--- src/rtl/sum64_operand_loader.sv ---
// ============================================================================
// Module      : sum64_operand_loader
// Description : Assembles two OP_W-bit adder operands plus carry-in from a
//               narrow WORD_W-bit stream and presents them with valid/ready.
//               Optional even-parity checking: define SUM64_LOADER_PARITY_EN.
// Revision    : 1.0 - initial release
// ============================================================================
`default_nettype none

module sum64_operand_loader #(
   parameter int WORD_W = 16,
   parameter int OP_W   = 64
) (
   input  logic              clk,
   input  logic              reset,
   input  logic              in_valid,
   output logic              in_ready,
   input  logic [WORD_W-1:0] in_data,
   input  logic              in_cin,
`ifdef SUM64_LOADER_PARITY_EN
   input  logic              in_par,
   output logic              par_err,
`endif
   output logic [OP_W-1:0]   a,
   output logic [OP_W-1:0]   b,
   output logic              cin,
   output logic              out_valid,
   input  logic              out_ready
);

   localparam int c_NW = OP_W / WORD_W;
   localparam int c_CW = (c_NW > 1) ? $clog2(c_NW) : 1;
   localparam logic [c_CW-1:0] c_LAST = c_CW'(c_NW - 1);

   typedef enum logic [1:0] {
      LOAD_A  = 2'd0,
      LOAD_B  = 2'd1,
      PRESENT = 2'd2
   } state_t;

   state_t            r_state;
   state_t            w_state_nxt;
   logic [c_CW-1:0]   r_wcnt;
   logic [OP_W-1:0]   r_a;
   logic [OP_W-1:0]   r_b;
   logic              r_cin;
   logic              w_accept;
   logic              w_last;
   logic              w_ready;
   logic              w_present;

   always_comb begin
      w_state_nxt = r_state;
      w_ready     = 1'b0;
      w_present   = 1'b0;
      w_last      = (r_wcnt == c_LAST);
      case (r_state)
         LOAD_A: begin
            w_ready = 1'b1;
            if (in_valid && w_last) w_state_nxt = LOAD_B;
         end
         LOAD_B: begin
            w_ready = 1'b1;
            if (in_valid && w_last) w_state_nxt = PRESENT;
         end
         PRESENT: begin
            w_present = 1'b1;
            if (out_ready) w_state_nxt = LOAD_A;
         end
         default: w_state_nxt = LOAD_A;
      endcase
      w_accept = in_valid && w_ready;
   end

   always_ff @(posedge clk) begin
      if (reset) begin
         r_state <= LOAD_A;
         r_wcnt  <= '0;
         r_a     <= '0;
         r_b     <= '0;
         r_cin   <= 1'b0;
      end else begin
         r_state <= w_state_nxt;
         if (w_accept) begin
            r_wcnt <= w_last ? '0 : r_wcnt + 1'b1;
            if (r_state == LOAD_A) begin
               r_a[r_wcnt*WORD_W +: WORD_W] <= in_data;
            end else begin
               r_b[r_wcnt*WORD_W +: WORD_W] <= in_data;
               // Carry-in travels with the final b word only.
               if (w_last) r_cin <= in_cin;
            end
         end
      end
   end

`ifdef SUM64_LOADER_PARITY_EN
   logic r_par_err;

   always_ff @(posedge clk) begin
      if (reset) begin
         r_par_err <= 1'b0;
      end else if (w_present && out_ready) begin
         r_par_err <= 1'b0;
      end else if (w_accept && (^{in_data, in_par})) begin
         r_par_err <= 1'b1;
      end
   end

   assign par_err = r_par_err;
`endif

   assign in_ready  = w_ready;
   assign out_valid = w_present;
   assign a         = r_a;
   assign b         = r_b;
   assign cin       = r_cin;

endmodule

`default_nettype wire
--- config.mk ---
export PLATFORM = ihp-sg13g2
export DESIGN_NAME = sum64_operand_loader
export DESIGN_NICKNAME = d
export VERILOG_FILES = /design/src/rtl/sum64_operand_loader.sv
export SDC_FILE = /design/constraint.sdc
export NUM_CORES = 1
export LEC_CHECK = 0
export BUFFER_PORTS_ARGS = -buffer_cell sg13g2_buf_2
export CORE_ASPECT_RATIO = 1.2
export CORE_MARGIN = 24
export CORE_UTILIZATION = 37
export CTS_BUF_LIST = sg13g2_buf_4 sg13g2_buf_8 sg13g2_buf_16
export CTS_CLUSTER_DIAMETER = 30
export DETAILED_ROUTE_END_ITERATION = 16
export HOLD_SLACK_MARGIN = 0.15
export PLACE_DENSITY_LB_ADDON = 0.3
export SYNTH_ARGS = -nofsm -noshare
export SYNTH_HDL_FRONTEND = slang
export SYNTH_SLANG_ARGS = --single-unit
--- constraint.sdc ---
create_clock -name clk -period 2.4 [get_ports clk]
set_input_delay 0.24 -clock clk [delete_from_list [all_inputs] [get_ports clk]]
set_output_delay 0.24 -clock clk [all_outputs]
set_load 0.02 [all_outputs]
--- ihp-sg13g2_excerpts/config.mk ---
# From ihp-sg13g2/config.mk (excerpt)
# The design's config.mk overrides what is set with ?=.
export DONT_USE_CELLS += \
sg13g2_lgcp_1 \
sg13g2_sighold \
sg13g2_slgcp_1 \
sg13g2_dfrbp_2
export CORE_MARGIN ?= 17.5
export PLACE_DENSITY ?= 0.65
export MIN_ROUTING_LAYER    ?= Metal2
export MAX_ROUTING_LAYER    ?= Metal5
--- ihp-sg13g2_excerpts/tech.lef ---
# From ihp-sg13g2/lef/sg13g2_tech.lef (excerpt)
LAYER Metal2
  TYPE ROUTING ;
  DIRECTION VERTICAL ;
  PITCH 0.48 ;
  WIDTH 0.20 ;
END Metal2
LAYER Metal3
  TYPE ROUTING ;
  DIRECTION HORIZONTAL ;
  PITCH 0.42 ;
  WIDTH 0.20 ;
END Metal3
LAYER Metal4
  TYPE ROUTING ;
  DIRECTION VERTICAL ;
  PITCH 0.48 ;
  WIDTH 0.20 ;
END Metal4
LAYER Metal5
  TYPE ROUTING ;
  DIRECTION HORIZONTAL ;
  PITCH 0.42 ;
  WIDTH 0.20 ;
END Metal5
# From ihp-sg13g2/lef/sg13g2_stdcell.lef (excerpt)
SITE CoreSite
  CLASS CORE ;
  SIZE 0.48 BY 3.78 ;
END CoreSite
--- ihp-sg13g2_excerpts/setRC.tcl ---
# From ihp-sg13g2/setRC.tcl (excerpt)
# kohm/um and pF/um, for estimates until the routed wires are extracted.
set_layer_rc -layer Metal2 -resistance 2.53519E-03 -capacitance 1.69121E-04
set_layer_rc -layer Metal3 -resistance 1.54329E-03 -capacitance 1.82832E-04
set_layer_rc -layer Metal4 -resistance 6.31424E-04 -capacitance 1.66454E-04
set_layer_rc -layer Metal5 -resistance 6.84051E-04 -capacitance 8.57431E-05
set_wire_rc -signal -resistance 2.07259E-03 -capacitance 1.73072E-04
set_wire_rc -clock -resistance 2.48603E-03 -capacitance 1.44812E-04
--- ihp-sg13g2_excerpts/cells.lib ---
/* Excerpt of the cell library that the flow read, with its values unchanged. It holds, for a
   selection of cell families, the type with the most total area after synthesis of run 1. Some
   cells of the worst setup path after layout of run 1 are included. Delay tables are given for some
   arcs of that path, cut to the rows and columns near its slews and loads. Further tables are
   examples, with their first few index points only. Other cells, attributes and tables are omitted.
   */
/* ihp-sg13g2/lib/sg13g2_stdcell_typ_1p20V_25C.lib */
library (sg13g2_stdcell_typ_1p20V_25C) {
  delay_model : table_lookup;
  capacitive_load_unit (1,pf);
  leakage_power_unit : "1pW";
  time_unit : "1ns";
  voltage_unit : "1V";
  input_threshold_pct_fall : 50;
  input_threshold_pct_rise : 50;
  nom_temperature : 25;
  nom_voltage : 1.2;
  output_threshold_pct_fall : 50;
  output_threshold_pct_rise : 50;
  slew_lower_threshold_pct_fall : 20;
  slew_lower_threshold_pct_rise : 20;
  slew_upper_threshold_pct_fall : 80;
  slew_upper_threshold_pct_rise : 80;
  operating_conditions (sg13g2_stdcell_typ_1p20V_25C) {
    process : 1;
    temperature : 25;
    voltage : 1.2;
  }
  power_lut_template (POWER_7x7ds1) {
    variable_1 : input_transition_time;
    variable_2 : total_output_net_capacitance;
  }
  lu_table_template (TIMING_DELAY_7x7ds1) {
    variable_1 : input_net_transition;
    variable_2 : total_output_net_capacitance;
  }
  power_lut_template (passive_POWER_7x1ds1) {
    variable_1 : input_transition_time;
  }
  cell (sg13g2_buf_1) {
    area : 7.2576;
    pin (X) {
      direction : "output";
      function : "A";
      timing () {
        related_pin : "A";
        timing_sense : positive_unate;
        timing_type : combinational;
        cell_fall (TIMING_DELAY_7x7ds1) {
          index_1 ("0.0186, 0.0966, 0.174");
          index_2 ("0.001, 0.0234, 0.039");
          values ( \
            "0.0526983, 0.107891, 0.142774", \
            "0.0854813, 0.142136, 0.177085", \
            "0.105421, 0.163464, 0.198522" \
          );
        }
      }
    }
    pin (A) {
      direction : "input";
      capacitance : 0.00226339;
    }
  }
  cell (sg13g2_buf_2) {
    area : 9.072;
    pin (X) {
      direction : "output";
      function : "A";
      timing () {
        related_pin : "A";
        timing_sense : positive_unate;
        timing_type : combinational;
        cell_fall (TIMING_DELAY_7x7ds1) {
          index_1 ("0.0186, 0.0966, 0.174");
          index_2 ("0.001, 0.0468");
          values ( \
            "0.0610477, 0.122568", \
            "0.0973287, 0.160149", \
            "0.121182, 0.185907" \
          );
        }
      }
    }
    pin (A) {
      direction : "input";
      capacitance : 0.00261926;
    }
  }
  cell (sg13g2_buf_8) {
    area : 23.5872;
    cell_leakage_power : 692.69;
    pin (X) {
      direction : "output";
      function : "A";
    }
    pin (A) {
      direction : "input";
      capacitance : 0.00856578;
    }
  }
  cell (sg13g2_dfrbpq_1) {
    area : 48.9888;
    cell_leakage_power : 510.516;
    pin (Q) {
      direction : "output";
      function : "IQ";
    }
    pin (CLK) {
      direction : "input";
      capacitance : 0.00276968;
      internal_power () {
        rise_power (passive_POWER_7x1ds1) {
          index_1 ("0.0186, 0.0966, 0.174");
          values ( \
            "0.0110468, 0.0106605, 0.0106869" \
          );
        }
      }
    }
    pin (D) {
      direction : "input";
      capacitance : 0.00141962;
    }
    pin (RESET_B) {
      direction : "input";
      capacitance : 0.00508666;
    }
    ff (IQ,IQN) {
      clear : "RESET_B'";
      clocked_on : "CLK";
      next_state : "D";
    }
  }
  cell (sg13g2_dlygate4sd3_1) {
    area : 16.3296;
    pin (X) {
      direction : "output";
      function : "A";
      timing () {
        related_pin : "A";
        timing_sense : positive_unate;
        timing_type : combinational;
        cell_fall (TIMING_DELAY_7x7ds1) {
          index_1 ("0.0186, 0.0966");
          index_2 ("0.001, 0.0234, 0.039");
          values ( \
            "0.35893, 0.437052, 0.476526", \
            "0.402075, 0.480173, 0.51913" \
          );
        }
      }
    }
    pin (A) {
      direction : "input";
      capacitance : 0.00150175;
    }
  }
  cell (sg13g2_mux2_1) {
    area : 18.144;
    cell_leakage_power : 246.339;
    pin (X) {
      direction : "output";
      function : "(!S*A0)+(S*A1)";
      timing () {
        related_pin : "A0";
        timing_sense : positive_unate;
        timing_type : combinational;
        cell_rise (TIMING_DELAY_7x7ds1) {
          index_1 ("0.174, 0.3294, 0.6408");
          index_2 ("0.001, 0.0234");
          values ( \
            "0.136505, 0.207222", \
            "0.170835, 0.242963", \
            "0.218396, 0.296652" \
          );
        }
      }
      internal_power () {
        related_pin : "S";
        rise_power (POWER_7x7ds1) {
          index_1 ("0.0186, 0.0966, 0.174");
          index_2 ("0.001, 0.0234, 0.039");
          values ( \
            "0.00907677, 0.00945737, 0.00948487", \
            "0.00898543, 0.00934673, 0.00940513", \
            "0.00895423, 0.00924473, 0.00930633" \
          );
        }
      }
    }
    pin (A0) {
      direction : "input";
      capacitance : 0.00278055;
    }
    pin (A1) {
      direction : "input";
      capacitance : 0.00288461;
    }
    pin (S) {
      direction : "input";
      capacitance : 0.00505031;
    }
  }
  cell (sg13g2_nand3_1) {
    area : 9.072;
    cell_leakage_power : 87.1848;
    pin (Y) {
      direction : "output";
      function : "!(A*B*C)";
    }
    pin (A) {
      direction : "input";
      capacitance : 0.00287977;
    }
    pin (B) {
      direction : "input";
      capacitance : 0.00300949;
    }
    pin (C) {
      direction : "input";
      capacitance : 0.00297917;
    }
  }
  cell (sg13g2_nor2b_1) {
    area : 9.072;
    cell_leakage_power : 130.258;
    pin (Y) {
      direction : "output";
      function : "!(A+!B_N)";
      timing () {
        related_pin : "A";
        timing_sense : negative_unate;
        timing_type : combinational;
        cell_rise (TIMING_DELAY_7x7ds1) {
          index_1 ("0.0966, 0.174");
          index_2 ("0.039, 0.0648, 0.108");
          values ( \
            "0.293643, 0.442558, 0.691437", \
            "0.328509, 0.477004, 0.725775" \
          );
        }
      }
    }
    pin (A) {
      direction : "input";
      capacitance : 0.00292348;
    }
    pin (B_N) {
      direction : "input";
      capacitance : 0.00226593;
    }
  }
}
* Word level (Yosys, flattened, before mapping)
Cells that the tools add are included.
** Storage, ports and cells
- Register bits after elaboration :: 133
- Output and inout port bits :: 131
- Word-level logic and storage cells :: 33
- Memories :: 0
- Memory bits (read-only) :: 0
- Bits in latches :: 0
- Bits of input ports :: 21
- Bits in writable memories :: 0
** Cells by class
- Add/sub/neg operators :: 2
- Reductions and logical operators :: 8
- Divide/modulo/power cells :: 0
- Bitwise gates (word level) :: 1
- Mux-type cells :: 9
- Order comparisons :: 0
- Eq/ne operators :: 6
- $mul :: 0
- Shifts and indexed selects :: 2
** Operators by type and width (number)
- 64-bit bitwise mux :: 2
- 16-bit by 34-bit variable shift with 64-bit output, first input constant :: 1
- 16-bit by 34-bit variable part select with 64-bit output :: 1
- 6-bit negation with 34-bit output :: 1
- 2-bit 2-to-1 mux :: 4
- 2-bit != test, second input constant :: 3
- 2-bit one-hot mux with 3 select lines :: 1
- 3-bit AND reduction :: 2
- 2-bit equality test, second input constant :: 2
- 2-bit AND reduction :: 2
- 2-bit by 1-bit adder with 2-bit output, second input constant :: 1
- 2-bit by 1-bit equality test with 1-bit output, second input constant :: 1
- 1-bit logical AND :: 2
- 2-bit zero test :: 1
- 1-bit 2-to-1 mux :: 2
- 2-bit OR reduction :: 1
- 1-bit NOT :: 1

* Logic depth before layout (Yosys ltp)
Gate-level depths: netlist of run 1.
- Word-level depth :: 5
- Depth in mapped cells :: 6
- Mapped depth without buffers :: 3

* Worst setup path after synthesis of run 1
No wires, ideal clock.
- Kind :: input to register
- Start point :: input in_valid
- End point :: register r_b[10] (netlist: b[10])
- Arrival :: 827 ps
- Setup time :: 118 ps
- Buffers on the path :: 3
- Path slack :: 1455 ps
- Data required time :: 2282 ps
- Stages :: 6
- Path through :: buf_8 nor2b_2 nand3_1 buf_4 buf_8 mux2_1
** On the way
- Cells in the longest elaborated chain, start to end :: 2
** Ends and longest elaborated chain
- from (decl) :: line 16 : input logic in_valid,
- 1-bit logical AND :: line 72 : w_accept = in_valid && w_ready;
- 2-bit AND reduction (no line)
- to (signal, indexed assignment) :: line 89 : r_b[r_wcnt*WORD_W +: WORD_W] <= in_data;
- to (decl) :: line 45 : logic [OP_W-1:0] r_b;
Every way passes these cells.
A chain may end at the register's enable or synchronous reset.

* The excerpt's cells in the synthesized netlist of run 1
** Cells by type
- dfrbpq_1 :: number 133, area of all instances 6515.5 um^2
- mux2_1 :: number 129, area of all instances 2340.6 um^2
- nor2b_1 :: number 148, area of all instances 1342.7 um^2
- buf_8 :: number 11, area of all instances 259.5 um^2
- buf_1 :: number 29, area of all instances 210.5 um^2
- buf_2 :: number 6, area of all instances 54.4 um^2
- nand3_1 :: number 5, area of all instances 45.4 um^2
- types not in the excerpt (15) :: number 26, area of all instances 303.0 um^2
- all cells :: number 487, area of all instances 11071.5 um^2

* Cell delays on the worst setup path of the routed design of run 1
Loads are pin plus wire capacitance. Wire resistance can move a delay away from a plain table lookup.
** Launch
- Kind :: input to register
- Input arrival :: 0.2400 ns
** Arcs
- dlygate4sd3_1 :: timing arc A->X, edge in and out fall->fall, input wire delay 0.0000 ns, input transition 0.0001 ns, fanout 1, output load 0.0052 pF, cell delay 0.3634 ns
- buf_2 :: timing arc A->X, edge in and out fall->fall, input wire delay 0.0001 ns, input transition 0.0430 ns, fanout 8, output load 0.0279 pF, cell delay 0.1087 ns
- buf_1 :: timing arc A->X, edge in and out fall->fall, input wire delay 0.0003 ns, input transition 0.0548 ns, fanout 4, output load 0.0197 pF, cell delay 0.1143 ns
- buf_1 :: timing arc A->X, edge in and out fall->fall, input wire delay 0.0005 ns, input transition 0.0696 ns, fanout 8, output load 0.0371 pF, cell delay 0.1603 ns
- nor2b_1 :: timing arc A->Y, edge in and out fall->rise, input wire delay 0.0009 ns, input transition 0.1204 ns, fanout 8, output load 0.0675 pF, cell delay 0.4679 ns
- mux2_1 :: timing arc A0->X, edge in and out rise->rise, input wire delay 0.0005 ns, input transition 0.5591 ns, fanout 1, output load 0.0044 pF, cell delay 0.2176 ns
** End of the path
- Arrival :: 1.6747 ns
- Data required time :: 2.6404 ns
- Path slack :: 0.9657 ns

==> results of run 1 <==
-- worst max path at each step --
| stage | endpoint | slack (ps) | cells past startpoint |
|---|---|---|---|
| 2_1_floorplan | b[10] | 1450 | 6 |
| 3_3_place_gp | b[16] | 990 | 4 |
| 3_5_place_dp | b[11] | 970 | 5 |
| 4_1_cts | b[20] | 960 | 4 |
| 5_1_grt | b[19] | 840 | 4 |
| 6_report | a[48] | 970 | 6 |
-- state kept, by name, indices dropped and copies added, names as in the netlist --
register	count
a	64
b	64
cin	1
r_state	2
r_wcnt	2
-- kinds of logic (layout without fill, tap and decap cells) --
kind of cell | count (synthesis) | in the layout | share of synthesized area
AND/OR/NAND/NOR | 165 | 165 | 0.137
AO/OA/AOI/OAI | 1 | 1 | 0.000819
multiplexers | 129 | 129 | 0.211
other | 1 | 133 | 0.000656
flip-flops | 133 | 133 | 0.588
buffers and inverters | 55 | 251 | 0.0577
XOR/XNOR | 3 | 3 | 0.00393
-- cells in the final DEF, fill, tap and decap left out --
master,instances
buf_2,151
nor2b_1,148
dfrbpq_1,133
tiehi,133
mux2_1,129
buf_1,41
buf_8,33
buf_16,16
inv_1,6
nand3_1,5
nand4_1,3
dlygate4sd3_1,3
nor2b_2,2
xnor2_1,2
nor2_1,2
inv_2,1
nor2_2,1
and4_1,1
nor3_1,1
nand2b_1,1
a21oi_1,1
nand3b_1,1
xor2_1,1
-- synthesized netlist by cell type (2+ instances only) --
cell	count	area, um2
buf_1	29	210
buf_2	6	54.4
buf_4	7	102
buf_8	11	259
dfrbpq_1	133	6520
mux2_1	129	2340
nand3_1	5	45.4
nand4_1	3	32.7
nor2_1	2	14.5
nor2b_1	148	1340
nor2b_2	2	25.4
xnor2_1	2	29.0
-- layout make-up --
class | count | area (um2) | area share
inverter | 2 | 12.7 | 0.000867
clock inverter | 5 | 27.2 | 0.00186
tie | 133 | 965 | 0.0659
timing repair buffer | 195 | 1720 | 0.117
sequential | 133 | 6520 | 0.445
clock buffer | 49 | 1500 | 0.103
multi-input combinational | 298 | 3910 | 0.267
-- worst register-to-register path: cells and delay by family (launching register included) --
kind | cells | stage delay (ps)
simple gates | 2 | 610
buf+inv | 1 | 270
flops | 1 | 230
mux | 1 | 170
-- per-stage QoR --
stage	setup slack, ps	cell area, um2	total power, mW
2_1_floorplan	1450	12000	3.29
3_3_place_gp	988	13100	3.37
3_5_place_dp	966	13100	3.37
5_1_grt	838	14700	6.33
4_1_cts	958	14700	6.18
6_report	966	14700	6.14
-- power groups by stage --
stage                     Combinational (mW)  Sequential, mW  Clock, mW
after detailed placement               0.263            3.11          0
after global routing                   0.291            3.09       2.95
final                                  0.265            3.09       2.79
after CTS                              0.267            3.09       2.82
after floorplan                        0.166            3.13          0
after global placement                 0.260            3.11          0
-- layer usage --
layer,global-route usage,routed length [um]
Metal5,0,0
Metal4,0.000183,173
Metal3,0.101,10300
Metal2,0.182,14500
-- what timing repair did --
item,4_1_cts,5_1_grt
hold buffers,3,0
hold endpoints to repair,3,0
setup buffers,0,0
==> results.toml, run 1 <==
[run_status]
status = "complete, but fails checks"
violations = "max-fanout violations"

[global_routing]
antenna_found_initial = 0
track_usage = 0.0686
grt_pass1_vias = 4617
grt_pass1_wl_mm = 36.2
grt-ovfl-total = 0
grt_max_degree = 17

[placed_design]
hpwlAfterDp_mm = 19.4
gp_congestion = 0.549
place_inst = 758
portBuffers = 151

[pwr]
clkPwrFrac = 0.454
ir_drop_mv = 3.64
p_sw_uw = 985
leakagePower_nw = 1010
p_per_area_mw_per_mm2 = 419
p_sw_frac = 0.160
p_seq_frac = 0.502
internal-power_mw = 5.16
combPwrFrac = 0.043

[clock_tree]
clock-root-buffer = "buf_8"
cts.sinks = 133
cts_buffer_depth = 3
tritoncts = "done"
cts.clk_slew.worst_paths_ps = 30
insertion_delay_ps = 380
cts.htree.levels = 5
cts_buffers = 49
cts_resized = 0

[worst_setup_path]
rrSetupSlack_ps = 990
worst-path-buf-inv = 4
cp.arrival_ps = 1670
critPathLaunchType = "input pin"
cp_top_family = "buffers and inverters"
crit_start = "reset"
cpMaxStageDelayCell = "nor2b_1"
required_ps = 2640
slowest_delay_ps = 470
crit_top_cell = "buf_1"
path_cells = "dlygate4sd3_1, buf_2, buf_1, buf_1, nor2b_1, mux2_1"
r2r-end = "b[20]"
worst_setup_path_end_kind = "register"
critPathMaxFanout = 8
worst-setup-path-type = "input pin to register"
r2r-start = "r_state[1]"
r2r_cells = 4

[floorplanning]
die_h_um = 237
fp.dieW_um = 206
floorplan.initialDensity = 0.380
rows = 49
die_area_mm2 = 0.0489
ios = 152
core_mm2 = 0.0292
tap_cells = 0

[drt]
drtIter0Drc = 209
routed_wl_mm = 25.0
vias = 4149
post_drt_wl_per_cell_um = 30.7
dr.pass1.iters = 4
drc = 0
ant_nets = 0
via_per_inst = 5.09

[sta]
max_clock_freq_mhz = 697
timing.clock.skew_ps = 22.4
finalSetupViolations = 0
max_slew_margin = 0.738
hold_viol_final = 0
hold-worst-slack_ps = 195
drv_fanout = 1
worst_pin_slew_ps = 656
fin_crit_ps = 1430
fin_crit_sh = 0.598
maxSlewViolCount = 0
setup_tns_ps = 0
rsz0062_at_grt = "false"

[finish]
n_fill_cell = 1629
area_delta_synth_final_pct = 32.3
drive_gt1_frac = 0.250
final_util = 0.502
fin_nets = 833
final_cell_count_no_fill = 815
diodes = 0

[yosys]
ys_seq_elements = 133
synth-warning-count = 1
seq_area_frac_synth = 0.588
synth.distinct_cells = 22
syn_inst = 487
synth.cell_area_mm2 = 0.0111
synth.avg_cell_area_um2 = 22.7
ys.flop_type = "dfrbpq_1"

[job]
max_cap_viol_count = 0

[hold_path]
worstHoldEndpoint = "r_wcnt[1]"
hold_path.class = "input pin to register"
worstHoldStart = "in_valid"
worstHoldPathCells = 4
Note: power is estimated with default switching activity, not from simulation.
==> inputs of run 2 (changes only) <==
ABC_AREA = 1   (was default)
clock period = 1.2 ns   (was 2.4 ns; I/O delays follow)
==> results.toml, run 2 <==
[floorplanning]
rows = 50
die_area_mm2 = 0.0501
tap_cells = 0
core_mm2 = 0.0303
floorplan.initialDensity = 0.377
ios = 152
die_h_um = 241
fp.dieW_um = 208

[pwr]
combPwrFrac = 0.056
clkPwrFrac = 0.449
p_seq_frac = 0.495
leakagePower_nw = 997
p_per_area_mw_per_mm2 = 792
internal-power_mw = 10.4
p_sw_frac = 0.171
p_sw_mw = 2.14
ir_drop_mv = 11.8
p_total_mw = 12.5

[global_routing]
grt_max_degree = 17
grt-ovfl-total = 0
grt_pass1_vias = 5842
antenna_found_initial = 0
grt_pass1_wl_mm = 42.9
track_usage = 0.0783

[finish]
final_util = 0.521
drive_gt1_frac = 0.222
fin_nets = 1134
area_delta_synth_final_pct = 38.2
final_cell_mix = "nor2_1, buf_2, dfrbpq_1, tiehi, nand2_1"
final_common_cell = "nor2_1"
n_fill_cell = 1772
diodes = 0

[hold_path]
hold_path.class = "register to register"
worstHoldStart = "a[45]"
worstHoldEndpoint = "a[45]"
worstHoldPathCells = 2

[sta]
drv_fanout = 1
worst_pin_slew_ps = 243
max_slew_margin = 0.903
max_clock_freq_mhz = 896
maxSlewViolCount = 0
fin_crit_ps = 1120
final.setup.worst_slack_ps = 83.4
hold-worst-slack_ps = 287
fin_crit_sh = 0.930
finalSetupViolations = 0
setup_tns_ps = 0
rsz0062_at_grt = "true"
hold_viol_final = 0
timing.clock.skew_ps = 8.67

[worst_setup_path]
r2r_cells = 6
cpMaxStageDelayCell = "dfrbpq_1"
required_ps = 1450
critPathMaxFanout = 8
crit_top_cell = "buf_1"
path_cells = "nand3_1, buf_2, buf_1, buf_1, nor3_1, nor3_2"
worst-setup-path-type = "register to register"
worst_setup_path_end_kind = "register"
cp.arrival_ps = 1370
r2r-end = "b[44]"
rrSetupSlack_ps = 80
critPathLaunchType = "register"
r2r-start = "r_state[0]"
slowest_delay_ps = 230

[run_status]
violations = "max-fanout violations"
status = "complete, but fails checks"

[clock_tree]
cts_buffer_depth = 3
tritoncts = "done"
cts.htree.levels = 5
clock-root-buffer = "buf_8"
cts_buffers = 49
cts.sinks = 133
insertion_delay_ps = 370
cts.clk_slew.worst_paths_ps = 30

[placed_design]
hpwlAfterDp_mm = 22.1
post-place-ws_ps = 65.4
gp_congestion = 0.497
portBuffers = 151

[yosys]
synth-warning-count = 1
ys_seq_elements = 133
synth_area_leaders = "dfrbpq_1, nor2_1, nand2_1, nand2b_1, nor3_1"
synth.avg_cell_area_um2 = 15.8
seq_area_frac_synth = 0.570
synth.cell_area_mm2 = 0.0114
post-synth-top-count-cell = "nor2_1"
yosysTopAreaCell = "dfrbpq_1"
syn_inst = 722
synth.distinct_cells = 19
ys.flop_type = "dfrbpq_1"
netlist_top_cells_count = "nor2_1, dfrbpq_1, nand2_1"
netlist.area_leader.share = 0.570

[drt]
via_per_inst = 5.02
dr.pass1.iters = 4
post_drt_wl_per_cell_um = 26.0
drtIter0Drc = 273
routed_wl_mm = 29.0
vias = 5603
drc = 0
ant_nets = 0

[job]
max_cap_viol_count = 0
==> run 2: routing by layer <==
metal	wire (um)	global-route usage	vias up	part of all wire
Metal1	-	-	3034	-
Metal5	0	0	-	0
Metal2	15300	0.198	2469	0.53
Metal3	12500	0.121	100	0.43
Metal4	1170	0.000867	0	0.040
==> run 2: worst max-delay path, delay by kind of cell, from the launching register on <==
family | cells | cell delay, ps
simple gates | 3 | 360
flops | 1 | 230
buf+inv | 3 | 410
==> run 2: how the worst max path moves through the flow <==
stage / startpoint / endpoint / slack, ps
final: r_state[0] / b[44] / 80
after global routing: r_state[0] / b[47] / -20
after floorplan: r_wcnt[0] / a[22] / 260
after CTS: r_state[0] / b[41] / 50
after detailed placement: r_state[0] / b[45] / 70
after global placement: r_wcnt[0] / a[55] / 100
==> run 2: layout make-up <==
class	count	area [um2]	share of cell area
sequential	133	6520	0.412
multi-input combinational	514	4220	0.267
timing repair buffer	258	2420	0.153
clock buffer	49	1500	0.0952
tie	133	965	0.0611
inverter	24	151	0.00953
clock inverter	5	27.2	0.00172
==> run 2: through the flow <==
stage,cells,cell area [um2]
2_1_floorplan,854,12400
3_3_place_gp,1039,13900
3_5_place_dp,1039,13900
4_1_cts,1113,15800
5_1_grt,1116,15800
6_report,1116,15800
==> run 2: cell families (layout without fill, tap and decap cells) <==
| group | Yosys count | count (layout) | share of synthesized area |
|---|---|---|---|
| AND/OR/NAND/NOR | 492 | 492 | 0.352 |
| flip-flops | 133 | 133 | 0.570 |
| buffers and inverters | 74 | 336 | 0.0602 |
| AO/OA/AOI/OAI | 22 | 22 | 0.0175 |
| other | 1 | 133 | 0.000635 |
==> run 2: repair_timing <==
action,CTS,global route
setup buffers,0,3
endpoints found under the hold margin,83,0
resized for setup,0,2
endpoints found under the setup margin,0,30
hold buffers,20,0
==> run 2: power by group through the flow <==
stage                     registers (mW)  logic [mW]  clock network (mW)
after CTS                           6.20       0.703                5.68
after global routing                6.21       0.790                5.92
after floorplan                     6.30       0.330                   0
final                               6.20       0.699                5.62
after global placement              6.25       0.660                   0
after detailed placement            6.25       0.659                   0
==> inputs of run 3 (changes only) <==
CELL_PAD_IN_SITES_DETAIL_PLACEMENT = 0   (was default)
CELL_PAD_IN_SITES_GLOBAL_PLACEMENT = 1   (was default)
==> results.toml, run 3 (synthesis gave the netlist of run 2 again) <==
[drt]
drc = 0
ant_nets = 0
dr.pass1.iters = 6
vias = 5525
routed_wl_mm = 28.8
via_per_inst = 4.94
post_drt_wl_per_cell_um = 25.8
drtIter0Drc = 289

[clock_tree]
cts_buffer_depth = 3
cts.htree.levels = 5
cts_buffers = 49
insertion_delay_ps = 370
clock-root-buffer = "buf_8"
cts.clk_slew.worst_paths_ps = 20
cts.sinks = 133
tritoncts = "done"

[worst_setup_path]
cp_top_family = "buffers and inverters"
rrSetupSlack_ps = 100
crit_end = "a[40]"
crit_cells = 7
crit_start = "r_state[1]"
worst-path-buf-inv = 3
required_ps = 1430
r2r-start = "r_state[1]"
r2r-end = "a[40]"
critPathMaxFanout = 8
slowest_delay_ps = 210
worst-setup-path-type = "register to register"
critPathLaunchType = "register"
cp.arrival_ps = 1330
r2r_cells = 7
worst_setup_path_end_kind = "register"
cpMaxStageDelayCell = "dfrbpq_1"
path_cells = "inv_4, nand2_1, nor2_1, buf_2, buf_1, a21oi_1, nor2_1"
crit_top_cell = "nor2_1"

[sta]
finalSetupViolations = 0
worst_pin_slew_ps = 267
drv_fanout = 1
max_slew_margin = 0.894
fin_crit_sh = 0.916
setup_tns_ps = 0
max_clock_freq_mhz = 910
fin_crit_ps = 1100
rsz0062_at_grt = "true"
hold_viol_final = 0
timing.clock.skew_ps = 4.90
maxSlewViolCount = 0

[global_routing]
track_usage = 0.0776
antenna_found_initial = 0
grt-ovfl-total = 0
grt_pass1_wl_mm = 42.8
grt_pass1_vias = 5883
grt_max_degree = 17

[finish]
diodes = 0
final_cell_mix = "nor2_1, buf_2, dfrbpq_1, tiehi, nand2_1"
area_delta_synth_final_pct = 38.7
drive_gt1_frac = 0.234
n_fill_cell = 1796
final_common_cell = "nor2_1"
fin_nets = 1136
final_util = 0.523

[pwr]
internal-power_mw = 10.4
p_sw_mw = 2.14
clkPwrFrac = 0.449
p_seq_frac = 0.495
p_per_area_mw_per_mm2 = 790
combPwrFrac = 0.056
p_sw_frac = 0.171
ir_drop_mv = 8.36
leakagePower_nw = 991

[floorplanning]
die_h_um = 241
ios = 152
die_area_mm2 = 0.0501
rows = 50
floorplan.initialDensity = 0.377
core_mm2 = 0.0303
fp.dieW_um = 208
tap_cells = 0

[run_status]
violations = "max-fanout violations"
status = "complete, but fails checks"

[placed_design]
hpwlAfterDp_mm = 22.1
portBuffers = 151
gp_congestion = 0.510

[hold_path]
hold_path.class = "register to register"
worstHoldPathCells = 2

[job]
max_cap_viol_count = 0
run 3: metal layers:
metal   GRT usage  wire length, um
Metal2      0.189            15000
Metal3      0.127            13100
Metal5          0                0
Metal4          0              688
run 3: tightest hold or removal path, stage by stage (launching register included):
cell	delay [ps]
dfrbpq_1	180
a21oi_1	50
nor2_1	30
run 3: cell type report:
cell class / instances / area (um2) / share of cell area
repair buffers: 260 / 2470 / 0.156
clock inverters: 5 / 27.2 / 0.00172
clock buffers: 49 / 1500 / 0.0949
multi-input cells: 514 / 4220 / 0.266
inverters: 24 / 151 / 0.00950
tie cells: 133 / 965 / 0.0609
flip-flops and latches: 133 / 6520 / 0.411
run 3: worst min-delay path by stage:
stage	from	end	slack [ps]
2_1_floorplan	in_data[6]	a[22]	240
3_3_place_gp	a[31]	a[31]	280
3_5_place_dp	a[31]	a[31]	280
4_1_cts	reset	b[18]	280
5_1_grt	reset	b[18]	280
6_report	a[31]	a[31]	290
run 3: repair_timing:
item | 4_1_cts | 5_1_grt
gates resized for setup | 0 | 6
hold buffers | 20 | 0
endpoints found under the setup margin | 0 | 22
hold endpoints to repair | 84 | 0
setup buffers | 0 | 9
run 3: power by group through the flow:
stage	clock network [mW]	registers (mW)	logic, mW
3_5_place_dp	0	6.25	0.663
2_1_floorplan	0	6.30	0.330
4_1_cts	5.67	6.20	0.706
5_1_grt	5.90	6.21	0.789
6_report	5.62	6.20	0.702
3_3_place_gp	0	6.25	0.662
run 3: per-stage QoR:
stage                     std cells  setup WS [ps]  hold slack [ps]  instance area, um2  power (mW)
after floorplan                 854            265              238               12400        6.64
after global placement         1035           83.0              276               13900        6.91
after detailed placement       1035           78.8              280               13900        6.91
after CTS                      1109           68.6              282               15800        12.6
after global routing           1118          -7.09              280               15900        12.9
final                          1118            101              289               15900        12.5
